## config.mk

```make
export PLATFORM = ihp-sg13g2
export DESIGN_NAME = action_sequencer
export DESIGN_NICKNAME = d
export VERILOG_FILES = /design/src/rtl/action_sequencer.sv
export SDC_FILE = /design/constraint.sdc
export NUM_CORES = 1
export LEC_CHECK = 0
export ABC_AREA = 1
export BUFFER_PORTS_ARGS = -buffer_cell sg13g2_buf_4
export CAP_MARGIN = 10
export CORE_ASPECT_RATIO = 0.8
export CORE_MARGIN = 22
export CORE_UTILIZATION = 45
export CTS_CLUSTER_DIAMETER = 80
export DETAILED_ROUTE_END_ITERATION = 8
export PLACE_DENSITY = 0.71
export SETUP_SLACK_MARGIN = 0.05
export SYNTH_ARGS = -nofsm -noshare
export SYNTH_HDL_FRONTEND = slang
export SYNTH_SLANG_ARGS = --single-unit
```

## constraint.sdc

```tcl
create_clock -name clk -period 1.4 [get_ports clk]
set_input_delay 0.14 -clock clk [delete_from_list [all_inputs] [get_ports clk]]
set_output_delay 0.14 -clock clk [all_outputs]
set_load 0.02 [all_outputs]
```

## src/rtl/action_sequencer.sv

```systemverilog
// Turn-based action front end: synchronizes raw player buttons, latches one action per
// player per collection window, then issues both under a timed enable pulse.
module action_sequencer #(
  parameter int unsigned WINDOW_CYCLES = 16,
  parameter int unsigned PULSE_CYCLES  = 2,
  parameter int unsigned GAP_CYCLES    = 2
) (
  input  logic       clk,
  input  logic       resetGame,
  input  logic [3:0] btn1,
  input  logic [3:0] btn2,
  input  logic       gameOver,
  output logic [2:0] action1,
  output logic [2:0] action2,
  output logic       actionEnable,
  output logic       committed1,
  output logic       committed2,
  output logic [7:0] turnCount
);

  localparam int unsigned MAX_WP  = (WINDOW_CYCLES > PULSE_CYCLES) ? WINDOW_CYCLES : PULSE_CYCLES;
  localparam int unsigned MAX_CYC = (MAX_WP > GAP_CYCLES) ? MAX_WP : GAP_CYCLES;
  localparam int unsigned CNT_W   = $clog2(MAX_CYC + 1);

  localparam logic [CNT_W-1:0] WIN_LAST   = CNT_W'(WINDOW_CYCLES - 1);
  localparam logic [CNT_W-1:0] PULSE_LAST = CNT_W'(PULSE_CYCLES - 1);
  localparam logic [CNT_W-1:0] GAP_LAST   = CNT_W'(GAP_CYCLES - 1);

  localparam logic [1:0] S_COLLECT = 2'd0;
  localparam logic [1:0] S_ISSUE   = 2'd1;
  localparam logic [1:0] S_GAP     = 2'd2;
  localparam logic [1:0] S_FROZEN  = 2'd3;

  localparam logic [2:0] ACT_IDLE   = 3'b000;
  localparam logic [2:0] ACT_LEFT   = 3'b001;
  localparam logic [2:0] ACT_RIGHT  = 3'b010;
  localparam logic [2:0] ACT_ATTACK = 3'b011;
  localparam logic [2:0] ACT_DEFEND = 3'b100;

  // Priority decode of one player's edge events: {valid, code}.
  function automatic logic [3:0] decode(input logic [3:0] ev);
    logic [3:0] r;
    r = {1'b0, ACT_IDLE};
    if (ev[2]) begin
      r = {1'b1, ACT_ATTACK};
    end else if (ev[3]) begin
      r = {1'b1, ACT_DEFEND};
    end else if (ev[0] && ev[1]) begin
      r = {1'b0, ACT_IDLE};
    end else if (ev[0]) begin
      r = {1'b1, ACT_LEFT};
    end else if (ev[1]) begin
      r = {1'b1, ACT_RIGHT};
    end
    return r;
  endfunction

  logic [3:0] b1_s1_q, b1_s2_q, b1_prev_q;
  logic [3:0] b2_s1_q, b2_s2_q, b2_prev_q;

  logic [1:0]       state_q, state_d;
  logic [CNT_W-1:0] cnt_q, cnt_d;
  logic [2:0]       code1_q, code1_d, code2_q, code2_d;
  logic             com1_q, com1_d, com2_q, com2_d;
  logic [2:0]       act1_q, act1_d, act2_q, act2_d;
  logic             en_q, en_d;
  logic [7:0]       turn_q, turn_d;

  logic [3:0] ev1_c, ev2_c;
  logic [3:0] dec1_c, dec2_c;
  logic       take1_c, take2_c;
  logic       com1_now_c, com2_now_c;
  logic [2:0] code1_now_c, code2_now_c;

  // Two-flop synchronizers plus edge history; these run in every state.
  always_ff @(posedge clk or negedge resetGame) begin
    if (!resetGame) begin
      b1_s1_q   <= '0;
      b1_s2_q   <= '0;
      b1_prev_q <= '0;
      b2_s1_q   <= '0;
      b2_s2_q   <= '0;
      b2_prev_q <= '0;
    end else begin
      b1_s1_q   <= btn1;
      b1_s2_q   <= b1_s1_q;
      b1_prev_q <= b1_s2_q;
      b2_s1_q   <= btn2;
      b2_s2_q   <= b2_s1_q;
      b2_prev_q <= b2_s2_q;
    end
  end

  assign ev1_c  = b1_s2_q & ~b1_prev_q;
  assign ev2_c  = b2_s2_q & ~b2_prev_q;
  assign dec1_c = decode(ev1_c);
  assign dec2_c = decode(ev2_c);

  // A commit is only taken in COLLECT by a player that has not yet committed.
  assign take1_c     = (state_q == S_COLLECT) && !com1_q && dec1_c[3];
  assign take2_c     = (state_q == S_COLLECT) && !com2_q && dec2_c[3];
  assign com1_now_c  = com1_q | take1_c;
  assign com2_now_c  = com2_q | take2_c;
  assign code1_now_c = take1_c ? dec1_c[2:0] : code1_q;
  assign code2_now_c = take2_c ? dec2_c[2:0] : code2_q;

  always_ff @(posedge clk or negedge resetGame) begin
    if (!resetGame) begin
      state_q <= S_COLLECT;
      cnt_q   <= '0;
      code1_q <= ACT_IDLE;
      code2_q <= ACT_IDLE;
      com1_q  <= 1'b0;
      com2_q  <= 1'b0;
      act1_q  <= ACT_IDLE;
      act2_q  <= ACT_IDLE;
      en_q    <= 1'b0;
      turn_q  <= '0;
    end else begin
      state_q <= state_d;
      cnt_q   <= cnt_d;
      code1_q <= code1_d;
      code2_q <= code2_d;
      com1_q  <= com1_d;
      com2_q  <= com2_d;
      act1_q  <= act1_d;
      act2_q  <= act2_d;
      en_q    <= en_d;
      turn_q  <= turn_d;
    end
  end

  always_comb begin
    state_d = state_q;
    cnt_d   = cnt_q;
    code1_d = code1_q;
    code2_d = code2_q;
    com1_d  = com1_q;
    com2_d  = com2_q;
    act1_d  = act1_q;
    act2_d  = act2_q;
    en_d    = en_q;
    turn_d  = turn_q;

    case (state_q)
      S_COLLECT: begin
        cnt_d   = cnt_q + CNT_W'(1);
        com1_d  = com1_now_c;
        com2_d  = com2_now_c;
        code1_d = code1_now_c;
        code2_d = code2_now_c;
        if ((com1_now_c && com2_now_c) || (cnt_q == WIN_LAST)) begin
          state_d = S_ISSUE;
          cnt_d   = '0;
          act1_d  = code1_now_c;
          act2_d  = code2_now_c;
          en_d    = 1'b1;
          if (turn_q != 8'hFF) begin
            turn_d = turn_q + 8'd1;
          end
        end
      end
      S_ISSUE: begin
        cnt_d = cnt_q + CNT_W'(1);
        if (cnt_q == PULSE_LAST) begin
          state_d = S_GAP;
          cnt_d   = '0;
          en_d    = 1'b0;
        end
      end
      S_GAP: begin
        cnt_d = cnt_q + CNT_W'(1);
        if (cnt_q == GAP_LAST) begin
          state_d = S_COLLECT;
          cnt_d   = '0;
          com1_d  = 1'b0;
          com2_d  = 1'b0;
          code1_d = ACT_IDLE;
          code2_d = ACT_IDLE;
        end
      end
      S_FROZEN: begin
        state_d = S_COLLECT;
        cnt_d   = '0;
      end
      default: begin
        state_d = S_COLLECT;
        cnt_d   = '0;
      end
    endcase

    // Freeze overrides every state and truncates any pulse in progress.
    if (gameOver) begin
      state_d = S_FROZEN;
      cnt_d   = '0;
      code1_d = ACT_IDLE;
      code2_d = ACT_IDLE;
      com1_d  = 1'b0;
      com2_d  = 1'b0;
      act1_d  = ACT_IDLE;
      act2_d  = ACT_IDLE;
      en_d    = 1'b0;
    end
  end

  assign action1      = act1_q;
  assign action2      = act2_q;
  assign actionEnable = en_q;
  assign committed1   = com1_q;
  assign committed2   = com2_q;
  assign turnCount    = turn_q;

endmodule

```

## ihp-sg13g2_excerpts/config.mk

```make
# Excerpt of ihp-sg13g2/config.mk
# A value set with ?= is a default, which the design's own settings replace.
export DONT_USE_CELLS += \
sg13g2_lgcp_1 \
sg13g2_sighold \
sg13g2_slgcp_1 \
sg13g2_dfrbp_2
export CORE_MARGIN ?= 17.5
export PLACE_DENSITY ?= 0.65
export MIN_ROUTING_LAYER    ?= Metal2
export MAX_ROUTING_LAYER    ?= Metal5
```

## ihp-sg13g2_excerpts/tech.lef

```lef
# Excerpt of ihp-sg13g2/lef/sg13g2_tech.lef
LAYER Metal2
  TYPE ROUTING ;
  DIRECTION VERTICAL ;
  PITCH 0.48 ;
  WIDTH 0.20 ;
END Metal2
LAYER Metal3
  TYPE ROUTING ;
  DIRECTION HORIZONTAL ;
  PITCH 0.42 ;
  WIDTH 0.20 ;
END Metal3
LAYER Metal4
  TYPE ROUTING ;
  DIRECTION VERTICAL ;
  PITCH 0.48 ;
  WIDTH 0.20 ;
END Metal4
LAYER Metal5
  TYPE ROUTING ;
  DIRECTION HORIZONTAL ;
  PITCH 0.42 ;
  WIDTH 0.20 ;
END Metal5
# Excerpt of ihp-sg13g2/lef/sg13g2_stdcell.lef
SITE CoreSite
  CLASS CORE ;
  SIZE 0.48 BY 3.78 ;
END CoreSite
```

## ihp-sg13g2_excerpts/setRC.tcl

```tcl
# Excerpt of ihp-sg13g2/setRC.tcl
# Resistance in kohm and capacitance in pF, per um of wire. Final timing uses extracted values instead.
set_layer_rc -layer Metal2 -resistance 2.53519E-03 -capacitance 1.69121E-04
set_layer_rc -layer Metal3 -resistance 1.54329E-03 -capacitance 1.82832E-04
set_layer_rc -layer Metal4 -resistance 6.31424E-04 -capacitance 1.66454E-04
set_layer_rc -layer Metal5 -resistance 6.84051E-04 -capacitance 8.57431E-05
set_wire_rc -signal -resistance 2.07259E-03 -capacitance 1.73072E-04
set_wire_rc -clock -resistance 2.48603E-03 -capacitance 1.44812E-04
```

## ihp-sg13g2_excerpts/cells.lib

```liberty
/* Parts of the Liberty data used for synthesis and timing (excerpt, values as in the source).
   Cells: for some kinds of gate, the type with the most total area after synthesis of the first
   run. Some cells of the worst setup path after layout of the first run are included. Some of that
   path's arcs have their delay table, in full. Further tables are examples, with their first few
   index points only. Other cells, attributes and tables are omitted. */
/* ihp-sg13g2/lib/sg13g2_stdcell_typ_1p20V_25C.lib */
library (sg13g2_stdcell_typ_1p20V_25C) {
  delay_model : table_lookup;
  capacitive_load_unit (1,pf);
  leakage_power_unit : "1pW";
  time_unit : "1ns";
  voltage_unit : "1V";
  nom_temperature : 25;
  nom_voltage : 1.2;
  operating_conditions (sg13g2_stdcell_typ_1p20V_25C) {
    process : 1;
    temperature : 25;
    voltage : 1.2;
  }
  power_lut_template (POWER_7x7ds1) {
    variable_1 : input_transition_time;
    variable_2 : total_output_net_capacitance;
  }
  lu_table_template (TIMING_DELAY_7x7ds1) {
    variable_1 : input_net_transition;
    variable_2 : total_output_net_capacitance;
  }
  power_lut_template (passive_POWER_7x1ds1) {
    variable_1 : input_transition_time;
  }
  cell (sg13g2_dfrbpq_1) {
    area : 48.9888;
    cell_leakage_power : 510.516;
    pin (Q) {
      direction : "output";
      function : "IQ";
    }
    pin (CLK) {
      direction : "input";
      capacitance : 0.00276968;
      internal_power () {
        rise_power (passive_POWER_7x1ds1) {
          index_1 ("0.0186, 0.0966");
          values ( \
            "0.0110468, 0.0106605" \
          );
        }
      }
    }
    pin (D) {
      direction : "input";
      capacitance : 0.00141962;
    }
    pin (RESET_B) {
      direction : "input";
      capacitance : 0.00508666;
    }
    ff (IQ,IQN) {
      clear : "RESET_B'";
      clocked_on : "CLK";
      next_state : "D";
    }
  }
  cell (sg13g2_inv_1) {
    area : 5.4432;
    cell_leakage_power : 63.0032;
    pin (Y) {
      direction : "output";
      function : "!(A)";
      timing () {
        related_pin : "A";
        timing_sense : negative_unate;
        timing_type : combinational;
        cell_fall (TIMING_DELAY_7x7ds1) {
          index_1 ("0.0186, 0.0966, 0.174, 0.3294, 0.6408, 1.263, 2.5074");
          index_2 ("0.001, 0.0234, 0.039, 0.0648, 0.108, 0.18, 0.3");
          values ( \
            "0.0198838, 0.0721482, 0.106608, 0.163526, 0.258838, 0.417664, 0.68239", \
            "0.0396842, 0.11785, 0.155482, 0.21366, 0.309006, 0.467732, 0.732414", \
            "0.0504068, 0.151895, 0.196172, 0.259858, 0.357974, 0.517016, 0.781368", \
            "0.0639681, 0.20284, 0.259958, 0.33725, 0.447722, 0.613551, 0.87889", \
            "0.0825663, 0.278092, 0.355484, 0.457674, 0.59548, 0.788178, 1.07181", \
            "0.10692, 0.382434, 0.493138, 0.633677, 0.820791, 1.06594, 1.40599", \
            "0.138582, 0.518518, 0.678865, 0.883179, 1.1421, 1.4823, 1.92415" \
          );
        }
      }
    }
    pin (A) {
      direction : "input";
      capacitance : 0.00286745;
    }
  }
  cell (sg13g2_nand2_1) {
    area : 7.2576;
    cell_leakage_power : 81.2456;
    pin (Y) {
      direction : "output";
      function : "!(A*B)";
      timing () {
        related_pin : "B";
        timing_sense : negative_unate;
        timing_type : combinational;
        cell_fall (TIMING_DELAY_7x7ds1) {
          index_1 ("0.0186, 0.0966, 0.174, 0.3294, 0.6408, 1.263, 2.5074");
          index_2 ("0.001, 0.0234, 0.039, 0.0648, 0.108, 0.18, 0.3");
          values ( \
            "0.0350609, 0.128175, 0.191859, 0.297118, 0.473446, 0.766725, 1.25585", \
            "0.0596944, 0.16506, 0.229528, 0.335047, 0.5114, 0.805367, 1.2942", \
            "0.0739712, 0.196359, 0.264002, 0.370969, 0.547623, 0.84148, 1.33094", \
            "0.0923331, 0.247586, 0.323694, 0.43819, 0.618674, 0.913244, 1.40263", \
            "0.116725, 0.327295, 0.421046, 0.55329, 0.750662, 1.05624, 1.54838", \
            "0.151386, 0.445147, 0.56843, 0.735453, 0.970356, 1.31214, 1.83084", \
            "0.202186, 0.606791, 0.781096, 1.00635, 1.30755, 1.72415, 2.31785" \
          );
        }
      }
      internal_power () {
        related_pin : "B";
        rise_power (POWER_7x7ds1) {
          index_1 ("0.0186, 0.0966, 0.174");
          index_2 ("0.001, 0.0234");
          values ( \
            "0.00191815, 0.00206323", \
            "0.00176814, 0.00192937", \
            "0.00188254, 0.00186873" \
          );
        }
      }
    }
    pin (A) {
      direction : "input";
      capacitance : 0.00288593;
    }
    pin (B) {
      direction : "input";
      capacitance : 0.00297812;
    }
  }
  cell (sg13g2_nor2_2) {
    area : 10.8864;
    pin (Y) {
      direction : "output";
      function : "!(A+B)";
      timing () {
        related_pin : "B";
        timing_sense : negative_unate;
        timing_type : combinational;
        cell_rise (TIMING_DELAY_7x7ds1) {
          index_1 ("0.0186, 0.0966, 0.174, 0.3294, 0.6408, 1.263, 2.5074");
          index_2 ("0.001, 0.0234, 0.039, 0.0648, 0.108, 0.18, 0.3");
          values ( \
            "0.0310609, 0.0993172, 0.144975, 0.219761, 0.344584, 0.552478, 0.899323", \
            "0.0515849, 0.133242, 0.179925, 0.255235, 0.380412, 0.588677, 0.935714", \
            "0.062146, 0.161613, 0.212425, 0.289809, 0.415365, 0.623506, 0.970105", \
            "0.0767924, 0.204997, 0.266687, 0.354271, 0.486423, 0.696637, 1.04305", \
            "0.0960221, 0.26652, 0.346924, 0.456857, 0.612191, 0.839146, 1.19266", \
            "0.121341, 0.34647, 0.454533, 0.599503, 0.797765, 1.07213, 1.46405", \
            "0.153764, 0.45101, 0.594452, 0.790402, 1.05603, 1.41106, 1.90204" \
          );
        }
      }
    }
    pin (A) {
      direction : "input";
      capacitance : 0.00580332;
    }
    pin (B) {
      direction : "input";
      capacitance : 0.00560432;
    }
  }
  cell (sg13g2_o21ai_1) {
    area : 9.072;
    cell_leakage_power : 126.64;
    pin (Y) {
      direction : "output";
      function : "!((A1+A2)*B1)";
    }
    pin (A1) {
      direction : "input";
      capacitance : 0.00337155;
    }
    pin (A2) {
      direction : "input";
      capacitance : 0.0033406;
    }
    pin (B1) {
      direction : "input";
      capacitance : 0.00320963;
    }
  }
}
```

; ---- Use of the excerpt's cells after synthesis of the first run
[synth_cells_by_type]
columns = lib_cell, n, area_um2
row1 = dfrbpq_1, 54, 2645.4
row2 = nand2_1, 33, 239.5
row3 = o21ai_1, 14, 127.0
row4 = inv_1, 23, 125.2
row5 = nor2_2, 4, 43.5
row6 = types not in the excerpt (19), 79, 772.7
row7 = all cells, 207, 3953.4

; ---- Worst setup path after layout of the first run, arc by arc
; With extracted wires. A load is pins plus wire; the timer also models wire resistance, so a delay can differ from the table's value at that load.
[layout_launch]
path_type = reg-to-reg
launch_clk_at_ns = 0.2295
[layout_arcs]
columns = lib_cell, arc, edges, wire_delay_in_ns, in_slew_ns, output_load_pF, cell_delay_ns
row1 = dfrbpq_1, CLK to Q, rise to rise, 0.0000, 0.0471, 0.0054, 0.1828
row2 = inv_1, A to Y, rise to fall, 0.0000, 0.0328, 0.0070, 0.0388
row3 = nor2_2, B to Y, fall to rise, 0.0001, 0.0296, 0.0154, 0.0791
row4 = nor2_1, B to Y, rise to fall, 0.0002, 0.0798, 0.0071, 0.0579
row5 = nor2_2, B to Y, fall to rise, 0.0000, 0.0431, 0.0106, 0.0685
row6 = nand2_1, B to Y, rise to fall, 0.0001, 0.0627, 0.0088, 0.0836
row7 = nand2_1, A to Y, fall to rise, 0.0001, 0.0671, 0.0062, 0.0539
row8 = nand2_2, A to Y, rise to fall, 0.0000, 0.0432, 0.0096, 0.0544
row9 = nand2_2, A to Y, fall to rise, 0.0001, 0.0439, 0.0099, 0.0408
row10 = nand2_2, A to Y, rise to fall, 0.0000, 0.0361, 0.0193, 0.0744
row11 = nand2_2, A to Y, fall to rise, 0.0002, 0.0706, 0.0141, 0.0563
row12 = inv_1, A to Y, rise to fall, 0.0001, 0.0487, 0.0102, 0.0529
row13 = nor2_2, B to Y, fall to rise, 0.0001, 0.0419, 0.0138, 0.0784
row14 = buf_8, A to X, rise to rise, 0.0001, 0.0750, 0.0393, 0.0981
row15 = nand2_1, A to Y, rise to fall, 0.0008, 0.0341, 0.0043, 0.0489
row16 = o21ai_1, B1 to Y, fall to rise, 0.0000, 0.0381, 0.0027, 0.0385
[layout_capture]
arrival_time_ns = 1.3389
t_required_ns = 1.5007
setup_slack_ns = 0.1618

==> results of run 1 <==
[cell families after synthesis]
family | count (synthesis) | synth area share
AOI/OAI and AO/OA | 35 | 0.08761
DFF | 54 | 0.6691
buffers and inverters | 25 | 0.03534
and+or+nand+nor | 88 | 0.1895
xor gates and xnor gates | 5 | 0.01836
[sequential cells by signal (all words and copies together) (netlist names), 4 cells and up]
name,cells
b1_s2_q,4
b2_s1_q,4
b1_s1_q,4
b1_prev_q,4
cnt_q,5
b2_s2_q,4
turnCount,8
b2_prev_q,4
[worst max-delay path by stage]
stage	slack [ns]	end
after CTS	0.09	turnCount[4]
after detailed placement	0.10	turnCount[4]
after floorplan	0.23	turnCount[4]
after global placement	0.13	turnCount[4]
final	0.16	action1[0]
after global routing	0.05	action1[2]
[metrics by stage]
| step | hold WS, ns | total power, mW | setup WS [ns] | cell area (sq um) | util |
|---|---|---|---|---|---|
| after floorplan | 0.1722 | 2.552 | 0.2273 | 3954 | - |
| after global placement | 0.1846 | 2.702 | 0.1293 | 4443 | 0.5350 |
| after detailed placement | 0.1842 | 2.711 | 0.1039 | 4443 | 0.5350 |
| after CTS | 0.1080 | 3.261 | 0.09038 | 4716 | 0.5677 |
| after global routing | 0.09000 | 3.385 | 0.04616 | 4785 | 0.5760 |
| final | 0.1175 | 3.254 | 0.1618 | 4785 | 0.5760 |
[layer usage]
metal   GRT usage  vias to the layer above  part of all wire
Metal5          0                        -                 0
Metal4          0                        0             0.013
Metal3    0.07973                       12              0.45
Metal2     0.1029                      618              0.53
Metal1          -                      829                 -
[power by group through the flow]
| stage | logic (mW) | clock network (mW) | registers, mW |
|---|---|---|---|
| finish | 0.423 | 0.541 | 2.29 |
| global route | 0.473 | 0.612 | 2.30 |
| CTS | 0.414 | 0.561 | 2.29 |
| detailed placement | 0.399 | 0 | 2.31 |
| global placement | 0.393 | 0 | 2.31 |
| floorplan | 0.233 | 0 | 2.32 |
[layout make-up]
| cell class | count | area (sq um) | area share |
|---|---|---|---|
| clock buffers | 9 | 130.6 | 0.02730 |
| clock inverters | 2 | 10.89 | 0.002275 |
| inverters | 24 | 132.5 | 0.02768 |
| multi-input cells | 128 | 1196 | 0.2499 |
| flip-flops and latches | 54 | 2649 | 0.5537 |
| repair buffers | 50 | 665.9 | 0.1392 |
[critical path, cell delays in order, from the launching register on]
cell and delay (ns):
dfrbpq_1 0.18, inv_1 0.04, nor2_2 0.08, nor2_1 0.06, nor2_2 0.07, nand2_1 0.08, nand2_1 0.05, nand2_2 0.05
nand2_2 0.04, nand2_2 0.07, nand2_2 0.06, inv_1 0.05, nor2_2 0.08, buf_8 0.10, nand2_1 0.05, o21ai_1 0.04
[cell usage in the layout (no fill, tap or decap)]
| master | netlist | layout |
|---|---|---|
| dfrbpq_1 | 54 | 52 |
| buf_4 | 0 | 36 |
| nand2_1 | 33 | 31 |
| inv_1 | 23 | 25 |
| o21ai_1 | 14 | 14 |
| nor2_1 | 15 | 12 |
| buf_1 | 1 | 12 |
| nor2b_1 | 11 | 10 |
| a21oi_1 | 11 | 10 |
| nand2_2 | 6 | 8 |
| dlygate4sd3_1 | 0 | 8 |
| nor2_2 | 4 | 7 |
| nand3_1 | 5 | 5 |
| a22oi_1 | 5 | 5 |
| nand2b_1 | 4 | 4 |
| xnor2_1 | 4 | 4 |
| a21o_1 | 4 | 4 |
| nor3_1 | 3 | 3 |
| a21oi_2 | 1 | 2 |
| and2_1 | 2 | 2 |
| nor2b_2 | 1 | 2 |
| nand2b_2 | 2 | 2 |
| buf_8 | 0 | 2 |
| dfrbpq_2 | 0 | 2 |
| inv_2 | 1 | 1 |
| nor4_1 | 1 | 1 |
| xor2_1 | 1 | 1 |
| nand3b_1 | 1 | 1 |
| buf_2 | 0 | 1 |
[what timing repair did]
action                     CTS  global route
setup endpoints to repair    0            16
hold endpoints to repair     8             0
hold buffers                 8             0
gates resized for setup      0             9
setup buffers                0             3
==> qor.csv, run 1 <==
stage,metric,value,unit
sta,finalMaxSlewViolations,0,
place,gp_congestion,0.4881,
synth,synth_warnings,1,
final_layout,fillers,438,
sta,worstMarginPinSlew,0.2806,ns
die,rows,21,
die,initial_core_util,0.4760,
power,intPower,2.652,mW
synth,ys_seq_area_frac,0.6691,
clocking,cts_tree,done,
clocking,clockBufferDepth,2,
route,routed-wl-metal3,2.551,mm
synth,avgSynthCellArea,19.10,sq um
sta,fin_worst_skew,0.003576,ns
synth,synth_fp_nets,218,
route,wl,5.615,mm
route,via_per_inst,5.464,
route,drc,0,
global_routing,grt_max_degree,9,
clocking,htreeDepth,3,
final_layout,antenna_cells,0,
clocking,insertion_delay,0.23,ns
place,dp.cells,245,
critical_path,r2r_setup_slack,0.16,ns
place,dpl.hpwl,4.325,mm
critical_path,startpoint,b1_s2_q[1],
route,dr.pass1.iters,4,
synth,synth_ff_type,dfrbpq_1,
synth,netlist_area,3954,sq um
final_layout,drive_above_1_share,0.2360,
critical_path,cp-end-kind,flip-flop,
global_routing,track_usage,0.04498,
sta,finalHoldViolations,0,
sta,setup_viol,0,
critical_path,worstPathRequired,1.50,ns
sta,slew_headroom,0.8881,
die,coreArea,8306,sq um
power,net-switching-power,0.6016,mW
sta,finalCriticalPeriod,1.238,ns
final_layout,stdcell_count,267,
global_routing,gr-total-overflow,0,
power,share_comb_of_total_power,0.130,
power,p_clk_frac,0.166,
synth,synth_top_area_frac,0.6691,
power,switching_share,0.1849,
power,seq_power_share,0.704,
route,ant_nets,0,
global_routing,grt_pass1_wl,9.468,mm
die,die-area,19020,sq um
sta,min_period_over_period,0.8844,
route,routed-wl-metal4,71,um
critical_path,setup.worst_path.start_class,flip-flop,
die,dieHeight,127.8,um
final_layout,area_growth,21.02,%
synth,synth_cell_types,24,
clocking,cts_sinks,54,
synth,synthTopCellsByArea,"dfrbpq_1 (67%), nand2_1 (6.1%), o21ai_1 (3.2%)",
synth,synth_common_cells,"dfrbpq_1 (54), nand2_1 (33), inv_1 (23)",
hold_path,holdCritPathClass,input pin to async pin,
clocking,root_buffer,buf_4,
die,io-pin-count,28,
die,fp.dieW,148.8,um
route,wire_per_inst,21.03,um
power,power_density,680.1,nW/um^2
critical_path,r2r-end,action1[0],
critical_path,r2r-start,b1_s2_q[1],
sta,setup-tns-final,0,ns
sta,drv_fanout,0,
synth,synth.most_common_cell,dfrbpq_1,
sta,rsz0062_at_grt,no,
status,status,"complete, no violations",
route,wl_metal2,2.991,mm
place,port_buffers,27,
global_routing,grt_pass1_vias,1606,
critical_path,reg2reg_depth,15,
critical_path,cp_max_fo,8,
power,cellLeakagePower,250.4,nW
global_routing,antenna_found_initial,0,
die,taps,0,
clocking,clk_pin_slew,0.05,ns
power,ir_worst_vdd,6.108,mV
route,drtIter0Drc,27,
final_layout,nets,278,
clocking,numCtsBuffers,9,
synth,synth_largest_area_cell,dfrbpq_1,
flow_run,max-cap-violations,0,
synth,synth-seq-cells,54,
route,vias,1459,
critical_path,arrival,1.34,ns
synth,synth_cells,207,
sta,fmax,807.6,MHz
critical_path,critPathKind,flip-flop to flip-flop,
(Power assumes the default switching activity.)
==> inputs of run 2 (changes only) <==
Settings changed: HOLD_SLACK_MARGIN set to 0.15, SKIP_CTS_REPAIR_TIMING set to 1.
==> run 2 against run 1 <==
Net effect: worst setup slack gained 0.00096 ns; sequential power is essentially flat; largest power group unchanged; clock power is essentially flat; worst hold slack gained 0.078 ns; maximum frequency is essentially flat; register-to-register slack is essentially flat; count of clock-buffer cells in the layout is the same.
==> qor.csv, run 2 (synthesized netlist as in run 1, its figures left out) <==
stage,metric,value,unit
critical_path,arrival,1.34,ns
critical_path,cp-end-kind,flip-flop,
critical_path,setup.worst_path.start_class,flip-flop,
route,dr.pass1.iters,4,
clocking,cts_sinks,54,
sta,slew_headroom,0.8881,
global_routing,antenna_found_initial,0,
final_layout,drive_above_1_share,0.2342,
final_layout,layout_commonest_cell,dfrbpq_1,
clocking,root_buffer,buf_4,
die,fp.dieW,148.8,um
die,dieHeight,127.8,um
global_routing,track_usage,0.04450,
sta,fmax,808.3,MHz
route,via_per_inst,5.428,
die,rows,21,
sta,rsz0062_at_grt,no,
final_layout,nets,280,
clocking,insertion_delay,0.23,ns
clocking,cts_tree,done,
sta,setup_viol,0,
route,drc,0,
route,vias,1460,
route,ant_nets,0,
critical_path,worstPathRequired,1.50,ns
critical_path,cp_max_fo,8,
sta,fin_worst_skew,0.003579,ns
sta,finalMaxSlewViolations,0,
global_routing,grt_pass1_vias,1569,
global_routing,gr-total-overflow,0,
route,wire_per_inst,20.90,um
place,gp_congestion,0.4881,
sta,finalCriticalPeriod,1.237,ns
power,ir_worst_vdd,6.108,mV
sta,min_period_over_period,0.8837,
final_layout,largest_reg_flops,8,
place,dpl.hpwl,4.325,mm
die,io-pin-count,28,
final_layout,stdcell_area,4817,sq um
clocking,htreeDepth,3,
power,cellLeakagePower,249.6,nW
clocking,clk_pin_slew,0.05,ns
place,post-place-ws,0.1039,ns
sta,worst_slack,0.1628,ns
sta,setup-tns-final,0,ns
global_routing,grt_max_degree,9,
final_layout,antenna_cells,0,
place,placed_area,4443,sq um
power,power_density,676.3,nW/um^2
hold_path,holdCritPathClass,flip-flop to flip-flop,
die,coreArea,8306,sq um
clocking,numCtsBuffers,9,
critical_path,r2r_setup_slack,0.16,ns
die,die-area,19020,sq um
sta,finalHoldViolations,0,
route,drtIter0Drc,26,
place,port_buffers,27,
power,finalPower,3.258,mW
sta,drv_fanout,0,
status,status,"complete, no violations",
global_routing,grt_pass1_wl,9.338,mm
flow_run,max-cap-violations,0,
sta,whs,0.1952,ns
critical_path,critPathKind,flip-flop to flip-flop,
die,initial_core_util,0.4760,
die,taps,0,
clocking,clockBufferDepth,2,
sta,worstMarginPinSlew,0.2806,ns
final_layout,final_cell_mix,"dfrbpq_1 (52), buf_4 (36), nand2_1 (31)",
final_layout,area_growth,21.84,%
route,wl,5.623,mm
-- run 2: where the power goes --
part           switching [mW]  total, mW  internal [mW]
registers              0.0642       2.29           2.23
clock network           0.300      0.541          0.241
logic                   0.238      0.427          0.189
total                   0.602       3.26           2.66
-- run 2: worst paths after layout --
kind,startpoint,endpoint,depth (start not counted)
max,b1_s2_q[1],action1[0],15
min,b1_s1_q[2],b1_s2_q[2],0
max reg2reg,b1_s2_q[1],action1[0],15
min reg2reg,b1_s1_q[2],b1_s2_q[2],0
max in group asynchronous,resetGame,cnt_q[4],4
min in group asynchronous,resetGame,turnCount[3],2
-- run 2: area by class of cell --
cell class              instances  area (sq um)
flip-flops and latches         54          2649
clock buffers                   9         130.6
fillers                       432          3489
multi-input cells             128          1196
repair buffers                 52         698.5
inverters                      24         132.5
clock inverters                 2         10.89
-- run 2: per-layer routing --
metal,GRT usage,wire length [um],vias to the layer above
Metal5,0,0,-
Metal4,0,62,0
Metal3,0.07861,2548,10
Metal2,0.1021,3012,617
Metal1,-,-,833
-- run 2: through the flow --
| stage | utilization | cells |
|---|---|---|
| floorplan | - | 207 |
| global placement | 0.5350 | 245 |
| detailed placement | 0.5350 | 245 |
| CTS | 0.5520 | 256 |
| global route | 0.5799 | 269 |
| finish | 0.5799 | 269 |
-- run 2: worst max-delay path: stages (launching register included) --
cell and delay (ns):
dfrbpq_1 0.18, inv_1 0.04, nor2_2 0.08, nor2_1 0.06
nor2_2 0.07, nand2_1 0.08, nand2_1 0.05, nand2_2 0.05
nand2_2 0.04, nand2_2 0.07, nand2_2 0.06, inv_1 0.05
nor2_2 0.08, buf_8 0.10, nand2_1 0.05, o21ai_1 0.04
==> inputs of run 3 (changes only) <==
Settings changed: ABC_AREA 1 to 0, PLACE_DENSITY 0.71 to 0.7.
==> run 3 against run 2 <==
Net effect: worst hold slack got worse by 0.00063 ns; final cell count increased by 3.0%; sequential share of layout area shrank 2.1 points; cell area grew 3.8%; combinational power decreased by 22%; maximum frequency fell by 3.8%; via count increased by 8.6%; clock skew grew 0.00065 ns; critical endpoint is now turnCount[6].
==> qor.csv, run 3 <==
stage,metric,value,unit
sta,min_period_over_period,0.9183,
critical_path,arrival,1.41,ns
hold_path,min_to,b2_s2_q[3],
route,wire_per_inst,22.10,um
power,intPower,2.571,mW
route,dr.pass1.iters,4,
critical_path,worstPathRequired,1.52,ns
sta,setup_viol,0,
place,dpl.hpwl,4.607,mm
synth,synth_largest_area_cell,dfrbpq_1,
power,switching_share,0.1692,
power,seq_power_share,0.716,
synth,synth_cells,212,
final_layout,antenna_cells,0,
clocking,cts_sinks,54,
die,rows,22,
die,fp.dieW,151.5,um
route,drc,0,
clocking,htreeDepth,3,
synth,synth_warnings,1,
sta,slew_headroom,0.8820,
final_layout,nets,288,
synth,avgSynthCellArea,19.61,sq um
synth,synth_top_area_frac,0.6364,
critical_path,cp_max_fo,6,
critical_path,reg2reg_depth,8,
critical_path,cp_top_family,compound AO/OA/AOI/OAI gates,
place,placed_area,4618,sq um
sta,rsz0062_at_grt,no,
critical_path,crit_buf_inv,2,
global_routing,grt_pass1_vias,1588,
power,share_comb_of_total_power,0.107,
critical_path,cpMaxStageDelayCell,a22oi_1,
power,net-switching-power,0.5236,mW
global_routing,grt_pass1_wl,9.727,mm
die,initial_core_util,0.4670,
route,drtIter0Drc,92,
synth,synthTopCellsByArea,"dfrbpq_1 (64%), o21ai_1 (4.1%), nor2_1 (2.6%)",
clocking,clk_pin_slew,0.05,ns
clocking,numCtsBuffers,9,
sta,setup-tns-final,0,ns
route,ant_nets,0,
synth,synth_fp_nets,223,
sta,fmax,777.8,MHz
synth,synth-seq-cells,54,
power,ir_worst_vdd,6.785,mV
sta,drv_fanout,0,
synth,synth_ff_type,dfrbpq_1,
synth,netlist_area,4157,sq um
sta,worstMarginPinSlew,0.2959,ns
power,p_clk_frac,0.176,
clocking,insertion_delay,0.24,ns
global_routing,antenna_found_initial,0,
synth,synth.most_common_cell,dfrbpq_1,
place,port_buffers,27,
sta,finalHoldViolations,0,
route,wl,6.123,mm
die,dieHeight,130.0,um
final_layout,stdcell_area,4999,sq um
critical_path,r2r-start,b2_s2_q[0],
global_routing,grt_max_degree,9,
sta,finalMaxSlewViolations,0,
die,die-area,19680,sq um
sta,fin_worst_skew,0.004229,ns
die,coreArea,8901,sq um
hold_path,min-delay-start,b2_s1_q[3],
critical_path,cp-end-kind,flip-flop,
critical_path,critPathKind,flip-flop to flip-flop,
clocking,cts_tree,done,
final_layout,largest_reg_flops,8,
critical_path,setup.worst_path.start_class,flip-flop,
die,io-pin-count,28,
critical_path,path_cells,nor2b_2 -> xnor2_1 -> a22oi_1 -> o21ai_1 -> buf_2 -> buf_4 -> nor2b_1 -> mux2_1,
synth,synth_cell_types,28,
hold_path,hold_depth,0,
final_layout,stdcell_count,277,
sta,finalCriticalPeriod,1.286,ns
final_layout,area_growth,20.25,%
status,status,"complete, no violations",
clocking,clockBufferDepth,2,
global_routing,track_usage,0.04359,
critical_path,r2r_setup_slack,0.11,ns
critical_path,worstSetupPathDepth,8,
route,via_per_inst,5.722,
critical_path,slowest_delay,0.21,ns
route,vias,1585,
flow_run,max-cap-violations,0,
power,power_density,619.0,nW/um^2
final_layout,drive_above_1_share,0.1769,
clocking,root_buffer,buf_4,
place,gp_congestion,0.4989,
hold_path,holdCritPathClass,flip-flop to flip-flop,
place,dp.cells,249,
synth,synth_common_cells,"dfrbpq_1 (54), o21ai_1 (19), inv_1 (16)",
global_routing,gr-total-overflow,0,
power,cellLeakagePower,272.8,nW
critical_path,r2r-end,turnCount[6],
final_layout,fin_util,0.5616,
final_layout,layout_commonest_cell,dfrbpq_1,
die,taps,0,
synth,ys_seq_area_frac,0.6364,
final_layout,final_cell_mix,"dfrbpq_1 (54), buf_4 (39), o21ai_1 (19)",
[run 3: cell count changes in the layout (fill, tap and decap cells not counted), sizes merged, moves of 3 or more]
cell | before | now
nor3 | 3 | 8
nor2 | 19 | 15
a21o | 4 | 7
nand4 | 0 | 5
buf | 51 | 58
nand3 | 5 | 9
xor2 | 1 | 4
nand2 | 39 | 13
o21ai | 14 | 19
inv | 26 | 18
nand2b | 6 | 11
mux2 | 0 | 4
[run 3: cell families (layout without fill, tap and decap cells)]
logic type,after synthesis,in the layout,synth area share
AND/OR/NAND/NOR,84,84,0.1838
flip-flops,54,54,0.6364
AO/OA/AOI/OAI,40,40,0.09556
buffers and inverters,21,86,0.03536
XOR/XNOR,9,9,0.03143
multiplexers,4,4,0.01746
[run 3: layout make-up]
class	instances	area, sq um
clock buffers	9	130.6
clock inverters	2	10.89
fillers	485	3903
inverters	16	87.09
multi-input cells	137	1368
flip-flops and latches	54	2645
repair buffers	59	756.6
[run 3: worst reg2reg max path, stage by stage, from the launching register on]
cell	delay, ns
dfrbpq_1	0.19
nor2b_2	0.14
xnor2_1	0.11
a22oi_1	0.21
o21ai_1	0.10
buf_2	0.11
buf_4	0.09
nor2b_1	0.07
mux2_1	0.16
[run 3: routing by layer]
layer   wire [um]  GRT usage
Metal2       3262     0.1048
Metal3       2840    0.07318
Metal4         19          0
Metal5          0          0
[run 3: worst max path at each step]
stage | start | end
finish | b2_s2_q[0] | turnCount[6]
CTS | b2_s2_q[0] | cnt_q[4]
detailed placement | b2_s2_q[0] | cnt_q[4]
global placement | b2_s2_q[1] | cnt_q[3]
global route | b2_s2_q[0] | turnCount[6]
floorplan | committed2 | turnCount[2]
[run 3: power groups by stage]
stage                     Clock [mW]  Combinational [mW]  Sequential (mW)
after global placement             0               0.301             2.24
after floorplan                    0               0.153             2.26
final                          0.546               0.332             2.22
after detailed placement           0               0.307             2.24
after CTS                      0.563               0.309             2.22
after global routing           0.612               0.363             2.22
[run 3: through the flow]
stage | power [mW] | worst slack (ns) | hold WS [ns]
final | 3.094 | 0.1144 | 0.1945
after detailed placement | 2.550 | 0.06221 | 0.1842
after CTS | 3.088 | 0.02363 | -0.02115
after floorplan | 2.410 | 0.2109 | 0.1722
after global routing | 3.197 | 0.02932 | 0.1989
after global placement | 2.542 | 0.09924 | 0.1840
